<file path="src/rtl/imem_pkg.sv">
// Shared definitions for the synchronous instruction memory: fault bit
// positions, the NOP encoding and the even-parity helper.
package imem_pkg;

  localparam int unsigned FAULT_MISALIGN = 0;
  localparam int unsigned FAULT_RANGE    = 1;

  localparam logic [31:0] NOP_INST = 32'h0000_0000;

  localparam int unsigned PAR_MAX_W = 64;

  typedef enum logic {
    RSP_EMPTY = 1'b0,
    RSP_FULL  = 1'b1
  } rsp_state_e;

  // Even-parity bit over a zero-extended word (zero padding does not change it).
  function automatic logic parity_even(input logic [PAR_MAX_W-1:0] data);
    return ^data;
  endfunction

endpackage

</file>
<file path="src/rtl/imem_ram.sv">
// Single write port / registered single read port word RAM for imem_sync.
// With IMEM_PARITY_EN defined, each word carries an even-parity bit checked on read.
module imem_ram
  import imem_pkg::*;
#(
  parameter int unsigned DEPTH_LOG2 = 5,
  parameter int unsigned WORD_W     = 32
) (
  input  logic                  clk_i,
  input  logic                  rst_ni,
  input  logic                  we_i,
  input  logic [DEPTH_LOG2-1:0] waddr_i,
  input  logic [WORD_W-1:0]     wdata_i,
  input  logic                  re_i,
  input  logic [DEPTH_LOG2-1:0] raddr_i,
  input  logic                  clr_i,
`ifdef IMEM_PARITY_EN
  output logic                  par_err_o,
`endif
  output logic [WORD_W-1:0]     rdata_o
);

  localparam int unsigned DEPTH = 1 << DEPTH_LOG2;

  logic [WORD_W-1:0] mem_q [DEPTH];
  logic [WORD_W-1:0] rdata_q;

`ifdef IMEM_PARITY_EN
  logic par_mem_q [DEPTH];
  logic par_err_q;

  // Loader write of data plus its parity bit; storage is never reset.
  always_ff @(posedge clk_i) begin
    if (we_i) begin
      mem_q[waddr_i]     <= wdata_i;
      par_mem_q[waddr_i] <= parity_even({{(PAR_MAX_W-WORD_W){1'b0}}, wdata_i});
    end
  end

  // Parity check is captured together with the read word; a faulted fetch clears it.
  always_ff @(posedge clk_i or negedge rst_ni) begin
    if (!rst_ni) begin
      par_err_q <= 1'b0;
    end else if (re_i) begin
      par_err_q <= parity_even({{(PAR_MAX_W-WORD_W){1'b0}}, mem_q[raddr_i]}) ^ par_mem_q[raddr_i];
    end else if (clr_i) begin
      par_err_q <= 1'b0;
    end
  end

  assign par_err_o = par_err_q;
`else
  // Loader write; storage is never reset.
  always_ff @(posedge clk_i) begin
    if (we_i) begin
      mem_q[waddr_i] <= wdata_i;
    end
  end
`endif

  // Read register holds between reads; clr loads the NOP without touching the array.
  always_ff @(posedge clk_i or negedge rst_ni) begin
    if (!rst_ni) begin
      rdata_q <= WORD_W'(NOP_INST);
    end else if (re_i) begin
      rdata_q <= mem_q[raddr_i];
    end else if (clr_i) begin
      rdata_q <= WORD_W'(NOP_INST);
    end
  end

  assign rdata_o = rdata_q;

endmodule

</file>
<file path="src/rtl/imem_sync.sv">
// Instruction memory with valid/ready fetch handshake, fault reporting and loader port.
// Optional macro IMEM_PARITY_EN adds per-word parity and the ParErr output.
module imem_sync
  import imem_pkg::*;
#(
  parameter int unsigned DEPTH_LOG2 = 5,
  parameter int unsigned WORD_W     = 32,
  parameter logic [31:0] BASE_ADDR  = 32'h0000_0000
) (
  input  logic                  Clk,
  input  logic                  Clrn,
  input  logic                  ReqValid,
  output logic                  ReqReady,
  input  logic [31:0]           Addr,
  output logic                  RspValid,
  input  logic                  RspReady,
  output logic [WORD_W-1:0]     Inst,
  output logic [1:0]            Fault,
`ifdef IMEM_PARITY_EN
  output logic                  ParErr,
`endif
  input  logic                  LdEn,
  input  logic [DEPTH_LOG2-1:0] LdAddr,
  input  logic [WORD_W-1:0]     LdData
);

  rsp_state_e            state_q, state_d;
  logic [1:0]            fault_q, fault_d;
  logic [31:0]           offset_s;
  logic [1:0]            fault_s;
  logic [DEPTH_LOG2-1:0] idx_s;
  logic                  accept_s;
  logic                  rd_en_s;
  logic                  clr_s;

  assign ReqReady = !LdEn && ((state_q == RSP_EMPTY) || RspReady);
  assign accept_s = ReqValid && ReqReady;

  // Address decode: word index and the two fault flags for the current request.
  always_comb begin
    offset_s                = Addr - BASE_ADDR;
    fault_s                 = 2'b00;
    fault_s[FAULT_MISALIGN] = (Addr[1:0] != 2'b00);
    fault_s[FAULT_RANGE]    = (Addr < BASE_ADDR) || ((offset_s >> (DEPTH_LOG2 + 2)) != 32'd0);
    idx_s                   = offset_s[DEPTH_LOG2+1:2];
  end

  assign rd_en_s = accept_s && (fault_s == 2'b00);
  assign clr_s   = accept_s && (fault_s != 2'b00);

  // Response slot next state and fault capture.
  always_comb begin
    state_d = state_q;
    fault_d = fault_q;
    if (accept_s) begin
      fault_d = fault_s;
    end else begin
      fault_d = fault_q;
    end
    case (state_q)
      RSP_EMPTY: begin
        if (accept_s) begin
          state_d = RSP_FULL;
        end else begin
          state_d = RSP_EMPTY;
        end
      end
      RSP_FULL: begin
        if (accept_s) begin
          state_d = RSP_FULL;
        end else if (RspReady) begin
          state_d = RSP_EMPTY;
        end else begin
          state_d = RSP_FULL;
        end
      end
      default: state_d = RSP_EMPTY;
    endcase
  end

  // Response state and fault flags; reset discards any in-flight response.
  always_ff @(posedge Clk or negedge Clrn) begin
    if (!Clrn) begin
      state_q <= RSP_EMPTY;
      fault_q <= 2'b00;
    end else begin
      state_q <= state_d;
      fault_q <= fault_d;
    end
  end

  assign RspValid = (state_q == RSP_FULL);
  assign Fault    = fault_q;

  imem_ram #(
    .DEPTH_LOG2(DEPTH_LOG2),
    .WORD_W    (WORD_W)
  ) u_ram (
    .clk_i    (Clk),
    .rst_ni   (Clrn),
    .we_i     (LdEn),
    .waddr_i  (LdAddr),
    .wdata_i  (LdData),
    .re_i     (rd_en_s),
    .raddr_i  (idx_s),
    .clr_i    (clr_s),
`ifdef IMEM_PARITY_EN
    .par_err_o(ParErr),
`endif
    .rdata_o  (Inst)
  );

endmodule
</file>
<file path="config.mk">
export PLATFORM = ihp-sg13g2
export DESIGN_NAME = imem_sync
export DESIGN_NICKNAME = d
export VERILOG_FILES = /design/src/rtl/imem_pkg.sv /design/src/rtl/imem_ram.sv /design/src/rtl/imem_sync.sv
export SDC_FILE = /design/constraint.sdc
export NUM_CORES = 1
export LEC_CHECK = 0
export CORE_UTILIZATION = 45
export DETAILED_ROUTE_END_ITERATION = 10
export DONT_BUFFER_PORTS = 1
export GPL_TIMING_DRIVEN = 0
export PLACE_DENSITY = 0.62
export SLEW_MARGIN = 20
export SYNTH_ARGS = -nofsm -noshare
export SYNTH_HDL_FRONTEND = slang
export SYNTH_SLANG_ARGS = --single-unit
</file>
<file path="constraint.sdc">
create_clock -name Clk -period 1.2 [get_ports Clk]
set_input_delay 0.06 -clock Clk [delete_from_list [all_inputs] [get_ports Clk]]
set_output_delay 0.06 -clock Clk [all_outputs]
set_load 0.01 [all_outputs]
</file>
* Word level (Yosys, flattened, before mapping) *
Memories as Yosys holds them, arrays and structs flattened.
Cells that the tools add are included.
W data, S select, Z words.

storage, ports and cells
  register bits = 35
  bits in latches = 0
  bits in writable memories = 1024
  ROM bits = 0
  bits of input ports = 74
  memories = 1

operators by class
  $add $sub $neg = 0
  multiply operators = 0
  div/mod/pow operators = 0
  $lt $le $gt $ge = 0
  equal/unequal tests = 0
  shift operators = 0
  multiplexer cells = 8
  bitwise gates (word level) = 1
  reduce and logical (&&, ||, !) cells = 11

memories
  name         depth  bits a word  rd ports  clocked after Yosys merged registers in  wr ports  RTL line        RTL
  u_ram.mem_q  32     32           1         0                                        1         imem_ram.sv:25  logic [WORD_W-1:0] mem_q [DEPTH];

operators by type and width
  kind                 count
  $mux W32             2
  $reduce_bool A32 Y1  1
  $reduce_bool A2 Y1   3
  $mux W1              5
  $logic_and A1 B1 Y1  4
  $logic_not A2 Y1     1
  $pmux W1 S2          1
  $logic_not A1 Y1     1
  $logic_or A1 B1 Y1   1
  $not A1 Y1           1

* Depth between registers and ports, before layout *
Gate-level depths: netlist of run 1.

  depth after elaboration = 7
  mapped depth = 9
  depth with buffers taken out = 5

* Cells and area by module *
From an unflattened synthesis of run 1, not the netlist that was laid out.

unflattened totals
  cells, all modules = 3178
  area, all modules = 90433.9 um2

by module, submodules not included
  module     times used  cells an instance  area each (um2)  sequential area each (um2)
  imem_ram   1           3151               90023.8          51732.2
  imem_sync  1           27                 410.1            147.0

* Worst setup path after synthesis of run 1 *
No wires, ideal clock.

  path kind = flip-flop to flip-flop
  from = register state_q (netlist: RspValid)
  to = register u_ram.rdata_q[22] (netlist: u_ram.rdata_o[22])
  library setup time = 0.128 ns
  data arrival time = 0.940 ns
  required time = 1.072 ns
  path slack = 0.132 ns
  cell stages (with the launch flop) = 9
  path buffers = 3
  path through = dfrbpq_1 -> nand2b_2 -> nand3b_1 -> buf_8 -> nor4_2 -> buf_8 -> buf_16 -> nand3_1 -> o21ai_1

between the ends
  cells in the longest elaborated chain, start to end = 6

ends and longest elaborated chain
  element                                                RTL line                          RTL
  from (decl)                                            imem_sync.sv:27                   rsp_state_e state_q, state_d;
  from (signal assigned)                                 imem_sync.sv:87                   state_q <= state_d;
  $not A1 Y1 *                                           imem_sync.sv:36                   assign ReqReady = !LdEn && ((state_q == RSP_EMPTY) || RspReady);
  $logic_or A1 B1 Y1 *                                   imem_sync.sv:36
  $logic_and A1 B1 Y1 *                                  imem_sync.sv:36
  $logic_and A1 B1 Y1 *                                  imem_sync.sv:37                   assign accept_s = ReqValid && ReqReady;
  $logic_and A1 B1 Y1, on equally long branches          imem_sync.sv:48, imem_sync.sv:49
  $mux W32 / $reduce_bool A2 Y1 (equally long branches)  n/a
  to (signal assigned)                                   imem_ram.sv:64                    rdata_q <= WORD_W'(NOP_INST);
  to (signal assigned)                                   imem_ram.sv:66                    rdata_q <= mem_q[raddr_i];
  to (signal assigned)                                   imem_ram.sv:68                    rdata_q <= WORD_W'(NOP_INST);
  to (decl)                                              imem_ram.sv:26                    logic [WORD_W-1:0] rdata_q;

Every way passes the cells marked *; elsewhere a longest branch is shown, timed or not.
A chain may end at the register's enable or synchronous reset.

* Worst setup path in the final report of run 1 *
  from = register state_q (netlist: RspValid)
  to = register u_ram.rdata_q[18] (netlist: u_ram.rdata_o[18])

Same word-level chain as after synthesis.

==> metrics, run 1 <==
clk root buf buf_16; Peak VDD IR 27.0 mV; post-synthesis sequential area ratio 56.9%; Mean Syn Cell Area 27.4 sq um; slowest cell on the critical path dfrbpq_2; critical path arrival 1.74 ns; hold path depth 4; via count 30,400; Hold WC Path Type in2reg; Clock power frac 33.2%; Sink Count 1,059; Core Box Area 200,000 sq um; RR Startpoint RspValid$_DFF_PN0_; RePlAce Congestion 0.498; chip height 485 um; critical path type reg2reg; crit path capture type flip-flop; final worst-path cycle share 122%; insertion delay to the later sink of the worst-skew pair 0.42 ns; mean routed wirelength per cell 43.8 um; max-slew violation count 0; die area 235,000 sq um; Slew HR 70.8%; outcome complete, but fails checks; Detailed Route WL 215 mm; Period minus WS final 1.46 ns; Routed Antenna Nets 0; Final Hold Fails 0; yosys warns 1; final instance area 111,000 sq um; Tapcells 0; max-fanout violation count 1; Post-Place Cell Area 101,000 sq um; drt pass-1 iters 5; WP data required 1.48 ns; Layout area overhead 22.1%; starting density of the core 45.5%; Post-Syn Instances 3,330; cell-internal power 0.0851 W; Min-Delay Endpoint Fault[1]$_DFFE_PN0P_; Overall Global Routing Usage 11.6%; DRC 0; post-DP HPWL 171 mm; Yosys cell types 31; Hold WS 0.0913 ns; setup TNS -7.50 ns; pre-CTS setup slack -1.53 ns; Ports 110; Yosys reg bits 1,059; reg-to-reg critical path endpoint u_ram.rdata_o[18]$_DFFE_PN0P_; R2R depth 9; # nets final 4,976; vias per cell 6.20; CTS Buf Count 182; commonest cells after routing, fill and taps aside mux2_1, dfrbpq_1, tiehi, buf_1, mux4_1; Startpoint Class flip-flop; CTS max path bufs 4; CP peak stage delay 0.22 ns; Netlist Area Pre-Place 91,100 sq um; Remaining Overflow, GRT 0; Static Leak 6470 nW; Setup violations, final 36; Metal3 WL 100 mm; antenna violations before repair 1; Setup Skew 0.0121 ns; Flop pwr share 57.3%; final setup margin -0.264 ns; failing checks max-fanout violations, negative setup slack; FP Rows 118; CTS HTree Levels 5; Buffers on Ports 0; MaxCap Viol Count 0; Metal2 WL 107 mm; commonest non-fill, non-tap cell in the layout mux2_1; n_diodes 0; Initial DRC Count 1,726; Die X 485 um; maximum net fanout on the critical path 7; CTS tree built; combinational power share 9.4%; first-pass GRT wire length 296 mm; reg-to-reg slack, setup -0.26 ns; routed wl Metal4 7.54 mm; layout cell share with drive strength beyond 1 11.5%; CP Cell Sequence nand2b_2, nand3b_1, buf_8, nor4_2, buf_8, buf_16, buf_16, nand3_1, o21ai_1; RSZ-0062 raised after global routing true; pin count of the biggest net entering global routing 36; Fillers 9,885; Max Freq 683 MHz; Hold Path Origin Addr[18]; Slew @ Worst Pin 0.732 ns; net load switching power 0.0173 W; sw frac 16.9%; number of global-route vias before repair 32,600; power density over cell area 921 nW/um^2; Worst-path clk slew 0.02 ns
[worst max-delay path: cells and delay by family, from the launching register on]
kind | cells | cell delay, ns
flops | 1 | 0.22
simple gates | 4 | 0.57
buf+inv | 4 | 0.40
compound gates | 1 | 0.13
[sequential cells by signal, summed over array words and instances (netlist names)]
signal         cells
RspValid           1
Fault              2
u_ram.mem_q     1024
u_ram.rdata_o     32
[logic make-up (layout without fill, tap and decap cells)]
logic type             count (synthesis)  after routing  synth area share, %
other                                  1           1024              0.00797
buffers and inverters                407            960                 6.14
multiplexers                        1315           1315                 31.3
flip-flops                          1059           1059                 56.9
AO/OA/AOI/OAI                        101            101                 1.16
AND/OR/NAND/NOR                      447            447                 4.41
[synth_stat cells, drive strengths merged]
cell       n  share of area (%)
tiehi      1             0.0080
inv       23               0.14
and2       6              0.060
nand4     22               0.26
nand3b     4              0.056
buf      384                6.0
mux2    1080                 22
nor4       6               0.12
a221oi    22               0.35
nand2b    66               0.68
dfrbpq  1059                 57
nor3      25               0.25
a21oi     43               0.43
nor2b      8              0.080
a22oi     14               0.17
nor2      63               0.51
nand2    117               0.94
or2       25               0.25
o21ai     22               0.22
nand3     66               0.66
mux4     235                9.8
and3      39               0.54
[worst max path at each step]
stage | startpoint | end | slack (ns) | cells past startpoint
floorplan | RspValid$_DFF_PN0_ | u_ram.rdata_o[22]$_DFFE_PN0P_ | 0.13 | 8
global placement | Addr[13] | u_ram.rdata_o[18]$_DFFE_PN0P_ | -0.61 | 7
detailed placement | Addr[4] | u_ram.rdata_o[12]$_DFFE_PN0P_ | -1.53 | 9
CTS | RspValid$_DFF_PN0_ | u_ram.rdata_o[22]$_DFFE_PN0P_ | -0.27 | 9
global route | RspValid$_DFF_PN0_ | u_ram.rdata_o[16]$_DFFE_PN0P_ | -0.35 | 9
finish | RspValid$_DFF_PN0_ | u_ram.rdata_o[18]$_DFFE_PN0P_ | -0.26 | 9
[routing by layer]
| metal | global-route usage (%) | part of all wire, % |
|---|---|---|
| Metal5 | 0 | 0.065 |
| Metal4 | 0.698 | 3.5 |
| Metal3 | 19.7 | 47 |
| Metal2 | 26.6 | 50 |
[repair_timing]
action	in CTS	in global routing
pin swaps	28	35
gates cloned	0	0
endpoints found under the hold margin	201	0
setup endpoints to repair	36	36
gates resized for setup	115	66
hold buffers	40	0
setup buffers	13	8
[through the flow]
step	total power [W]	util, %	cells
2_1_floorplan	0.0653	-	4353
3_3_place_gp	0.0677	49.2	4353
3_5_place_dp	0.0683	50.3	4653
4_1_cts	0.102	55.2	4893
5_1_grt	0.105	55.5	4906
6_report	0.102	55.5	4906
[power by group through the flow]
| stage | logic, W | registers (W) | clock network [W] |
|---|---|---|---|
| CTS | 0.00956 | 0.0587 | 0.0341 |
| floorplan | 0.00720 | 0.0581 | 0 |
| finish | 0.00967 | 0.0587 | 0.0340 |
| detailed placement | 0.00926 | 0.0590 | 0 |
| global placement | 0.00878 | 0.0589 | 0 |
| global route | 0.0105 | 0.0591 | 0.0354 |
[area by class of cell]
cell class	instances	area (sq um)	share of cell area (%)
Sequential cell	1059	51900	46.6
Multi-Input combinational cell	1863	33900	30.5
Clock buffer	188	8530	7.67
Tie cell	1024	7430	6.68
Buffer	383	5620	5.06
Timing Repair Buffer	366	3760	3.38
Inverter	23	125	0.113
Note: power is estimated with default switching activity, not from simulation.
==> inputs of run 2 (changes only) <==
CAP_MARGIN = 0   (was unset)
clock period = 1.4 ns   (was 1.2 ns; I/O delays follow)
==> metrics, run 2 (synthesis gave the netlist of run 1 again) <==
final instance area 111,000 sq um; Buffers on Ports 0; Hold WC Path Type in2reg; chip height 485 um; pin count of the biggest net entering global routing 36; Period minus WS final 1.43 ns; max-slew violation count 0; Slew @ Worst Pin 0.730 ns; mean routed wirelength per cell 43.9 um; Layout Utilization 55.2%; # nets final 4,963; critical path arrival 1.73 ns; vias per cell 6.21; via count 30,400; commonest cells after routing, fill and taps aside mux2_1, dfrbpq_1, tiehi, buf_1, mux4_1; Max Freq 700 MHz; CP peak stage delay 0.20 ns; max reg flops 1,024; final setup margin -0.0296 ns; RePlAce Congestion 0.498; first-pass GRT wire length 296 mm; post-DP HPWL 171 mm; Layout area overhead 21.4%; insertion delay to the later sink of the worst-skew pair 0.42 ns; CTS HTree Levels 5; power density over cell area 793 nW/um^2; combinational power share 9.4%; pre-CTS setup slack -1.34 ns; crit path capture type flip-flop; DRC 0; Die X 485 um; Core Box Area 200,000 sq um; Tapcells 0; RSZ-0062 raised after global routing true; Detailed Route WL 215 mm; slowest cell on the critical path buf_2; drt pass-1 iters 5; Startpoint Class input pin; Static Leak 6490 nW; Ports 110; layout cell share with drive strength beyond 1 10.9%; WP data required 1.70 ns; total power 0.0877 W; critical path type in2reg; Setup Skew 0.0128 ns; CTS max path bufs 4; starting density of the core 45.5%; net load switching power 0.0148 W; final worst-path cycle share 102%; MaxCap Viol Count 0; Routed Antenna Nets 0; Peak VDD IR 23.1 mV; max-fanout violation count 1; CP Cell Sequence buf_2, buf_4, buf_2, and2_1, buf_4, buf_4, buf_4, buf_2, nand2_1, and3_1, nor3_2; most flop-heavy register u_ram.mem_q; Slew HR 70.9%; most frequent cell on the critical path buf_4; Sink Count 1,059; Flop pwr share 57.3%; sw frac 16.9%; Overall Global Routing Usage 11.6%; outcome complete, but fails checks; maximum net fanout on the critical path 8; Clock power frac 33.3%; commonest non-fill, non-tap cell in the layout mux2_1; Final Hold Fails 0; clk root buf buf_16; Post-Place Cell Area 101,000 sq um; Setup violations, final 7; die area 235,000 sq um; Worst-path clk slew 0.02 ns; cell-internal power 0.0729 W; CTS Buf Count 182; Remaining Overflow, GRT 0; antenna violations before repair 1; FP Rows 118; Initial DRC Count 1,744; number of global-route vias before repair 32,600; CTS tree built; failing checks max-fanout violations, negative setup slack
[run 2: cell count changes in the layout (fill, tap and decap cells not counted), sizes merged]
cell	delta
buf	-13
antennanp	+1
[run 2: worst paths after layout]
kind	start	to	slack [ns]	depth (start not counted)
worst max-delay path	Addr[3]	u_ram.rdata_o[25]$_DFFE_PN0P_	-0.03	11
worst min-delay path	Addr[18]	Fault[1]$_DFFE_PN0P_	0.10	4
worst max register to register	RspValid$_DFF_PN0_	u_ram.rdata_o[21]$_DFFE_PN0P_	-0.01	8
worst min register to register	u_ram.mem_q[1][4]$_DFFE_PP_	u_ram.mem_q[1][4]$_DFFE_PP_	0.31	1
max in group asynchronous	Clrn	u_ram.rdata_o[21]$_DFFE_PN0P_	0.39	4
min in group asynchronous	Clrn	u_ram.rdata_o[7]$_DFFE_PN0P_	0.37	2
[run 2: per-stage QoR]
step / hold slack, ns / cells / TNS [ns]
2_1_floorplan: 0.167 / 4353 / 0
3_3_place_gp: 0.205 / 4353 / -7.89
3_5_place_dp: 0.208 / 4653 / -77.23
4_1_cts: 0.0121 / 4887 / -0.281
5_1_grt: 0.0393 / 4893 / -0.910
6_report: 0.104 / 4894 / -0.0696
[run 2: area by class of cell]
cell class	count	area, sq um
fillers	9915	89700
diodes	1	5.44
plain buffers	383	5520
repair buffers	353	3420
tie cells	1024	7430
multi-input cells	1863	33700
clock buffers	188	8530
inverters	23	125
flip-flops and latches	1059	51900
[run 2: timing repair]
| item | in CTS | in global routing |
|---|---|---|
| gates resized for setup | 64 | 68 |
| hold endpoints to repair | 184 | 0 |
| setup endpoints to repair | 35 | 31 |
| setup buffers | 6 | 2 |
| pin swaps | 9 | 41 |
| hold buffers | 40 | 0 |
[run 2: metal layers]
metal	routed length [um]	vias up	GRT usage, %
Metal5	49	-	0
Metal3	101000	609	19.7
Metal4	7160	8	0.703
Metal2	107000	14500	26.6
Metal1	-	15300	-
[run 2: critical path, delay by kind of cell]
family,cells,cell delay [ns]
buffers and inverters,7,1.08
AND/OR/NAND/NOR,4,0.55
[run 2: power groups by stage]
stage	Clock (W)	Sequential, W	Combinational [W]
final	0.0292	0.0503	0.00824
after global routing	0.0304	0.0507	0.00893
after CTS	0.0293	0.0503	0.00813
after detailed placement	0	0.0506	0.00794
after global placement	0	0.0505	0.00753
after floorplan	0	0.0498	0.00617
==> inputs of run 3 (changes only) <==
SYNTH_HIERARCHICAL = 1   (was unset)
==> metrics, run 3 <==
chip height 483 um; yosys warns 4; FP Rows 118; routing usage on Metal2 30.1%; die area 234,000 sq um; antenna violations before repair 7; Slew HR 66.6%; Layout area overhead 22.1%; cell-internal power 0.0729 W; most flop-heavy register u_ram/mem_q; CTS Buf Count 182; final worst-path cycle share 120%; power density over cell area 797 nW/um^2; pin count of the biggest net entering global routing 36; combinational power share 9.5%; outcome complete, but fails checks; critical path type in2reg; CTS tree built; Post-Syn Instances 3,178; failing checks max-fanout violations, negative setup slack; mean routed wirelength per cell 52.0 um; DRC 0; Post-synth top flop dfrbpq_1; post-synthesis sequential area ratio 57.4%; Clock power frac 33.3%; Layout Utilization 55.3%; Sink Count 1,059; sw frac 17.1%; insertion delay to the later sink of the worst-skew pair 0.42 ns; net load switching power 0.0151 W; Remaining Overflow, GRT 0; Netlist Area Pre-Place 90,400 sq um; setup TNS -3.81 ns; vias per cell 6.42; Initial DRC Count 2,014; Startpoint Class input pin; Overall Global Routing Usage 13.4%; CTS HTree Levels 5; GR Util Metal4 0.672%; MaxCap Viol Count 0; Routed Antenna Nets 0; Hold WS 0.122 ns; drt pass-1 iters 5; number of global-route vias before repair 32,100; Area contributors post-synth dfrbpq_1, mux2_1, mux4_1; Tapcells 0; first-pass GRT wire length 328 mm; final setup margin -0.286 ns; Setup Skew 0.0149 ns; max reg flops 1,024; Buffers on Ports 0; Worst-path clk slew 0.03 ns; crit path capture type flip-flop; commonest non-fill, non-tap cell in the layout mux2_1; Core Box Area 200,000 sq um; via count 30,500; max-slew violation count 0; maximum net fanout on the critical path 8; largest area contributor in the netlist dfrbpq_1; layout cell share with drive strength beyond 1 11.6%; most common cell in the netlist mux2_1; max-fanout violation count 3; Yosys reg bits 1,059; Yosys cell types 36; RSZ-0062 raised after global routing true; Metal3 usage 23.3%; busiest grt layer Metal2; starting density of the core 45.3%; post-DP HPWL 190 mm; Hold WC Path Type in2reg; Setup violations, final 32; Mean Syn Cell Area 28.5 sq um; Final Hold Fails 0; Max Freq 593 MHz; RePlAce Congestion 0.499; Flop pwr share 57.2%; top post-synthesis cells by count mux2_1, dfrbpq_1, mux4_1, buf_1, buf_8; share of the synthesized area in the top cell type 57.4%; clk root buf buf_16; CTS max path bufs 4; Period minus WS final 1.69 ns; Peak VDD IR 9.59 mV; Detailed Route WL 247 mm; # nets final 4,813; n_diodes 0; Ports 110; critical path arrival 1.98 ns; commonest cells after routing, fill and taps aside mux2_1, dfrbpq_1, tiehi, buf_1, mux4_1; Die X 483 um; Slew @ Worst Pin 0.838 ns; total power 0.0880 W; WP data required 1.69 ns; Static Leak 6500 nW
[run 3: metal layers]
metal / routed length (um) / part of all wire, %
Metal4: 9260 / 3.8
Metal2: 119000 / 48
Metal5: 592 / 0.24
Metal3: 118000 / 48
[run 3: layout make-up]
class	instances	area, sq um
plain buffers	371	6000
repair buffers	356	3800
flip-flops and latches	1059	51900
fillers	9851	89300
inverters	6	45.4
tie cells	1024	7430
multi-input cells	1739	32700
clock buffers	188	8530
[run 3: timing repair]
item                                   in CTS  in global routing
endpoints found under the hold margin     233                 18
setup endpoints to repair                  32                 35
setup buffers                              28                 13
hold buffers                               36                  4
gates resized for setup                   141                 33
pin swaps                                  17                 23
[run 3: cells by family (layout without fill, tap and decap cells)]
kind of cell,count (synthesis),count (layout),share of synthesized area (%)
multiplexers,1314,1314,31.7
flip-flops,1059,1059,57.4
buffers and inverters,379,921,6.50
AND/OR/NAND/NOR,296,296,2.86
AO/OA/AOI/OAI,129,129,1.54
other,1,1024,0.00803
[run 3: worst paths after layout]
| kind | slack, ns | from | endpoint | cells past startpoint |
|---|---|---|---|---|
| setup / recovery | -0.29 | Addr[3] | u_ram/rdata_o[7]$_DFFE_PN0P_ | 8 |
| hold / removal | 0.12 | LdEn | u_ram/mem_q[31][0]$_DFFE_PP_ | 5 |
| setup reg to reg | -0.17 | RspValid$_DFF_PN0_ | u_ram/rdata_o[7]$_DFFE_PN0P_ | 9 |
| hold reg to reg | 0.31 | u_ram/rdata_o[15]$_DFFE_PN0P_ | u_ram/rdata_o[15]$_DFFE_PN0P_ | 2 |
| max in group asynchronous | 0.87 | Clrn | u_ram/rdata_o[27]$_DFFE_PN0P_ | 4 |
| min in group asynchronous | 0.34 | Clrn | u_ram/rdata_o[16]$_DFFE_PN0P_ | 2 |
[run 3: critical path, stage by stage]
cell and delay (ns):
buf_8 0.06, buf_4 0.12, buf_1 0.61, mux4_1 0.47
nand3_1 0.15, nand3_1 0.12, a22oi_1 0.28, nand2_1 0.09
[run 3: through the flow]
stage | setup WS (ns) | cell area (sq um) | instances
floorplan | 0.155 | 97900 | 4201
global placement | -1.16 | 97900 | 4201
detailed placement | -2.01 | 99900 | 4487
CTS | -0.138 | 110000 | 4735
global route | -0.239 | 110000 | 4743
finish | -0.286 | 110000 | 4743
[run 3: power groups by stage]
| stage | Combinational, W | Clock, W | Sequential, W |
|---|---|---|---|
| finish | 0.00832 | 0.0293 | 0.0503 |
| global route | 0.00890 | 0.0304 | 0.0507 |
| CTS | 0.00817 | 0.0293 | 0.0503 |
| detailed placement | 0.00797 | 0 | 0.0506 |
| global placement | 0.00754 | 0 | 0.0505 |
| floorplan | 0.00612 | 0 | 0.0498 |
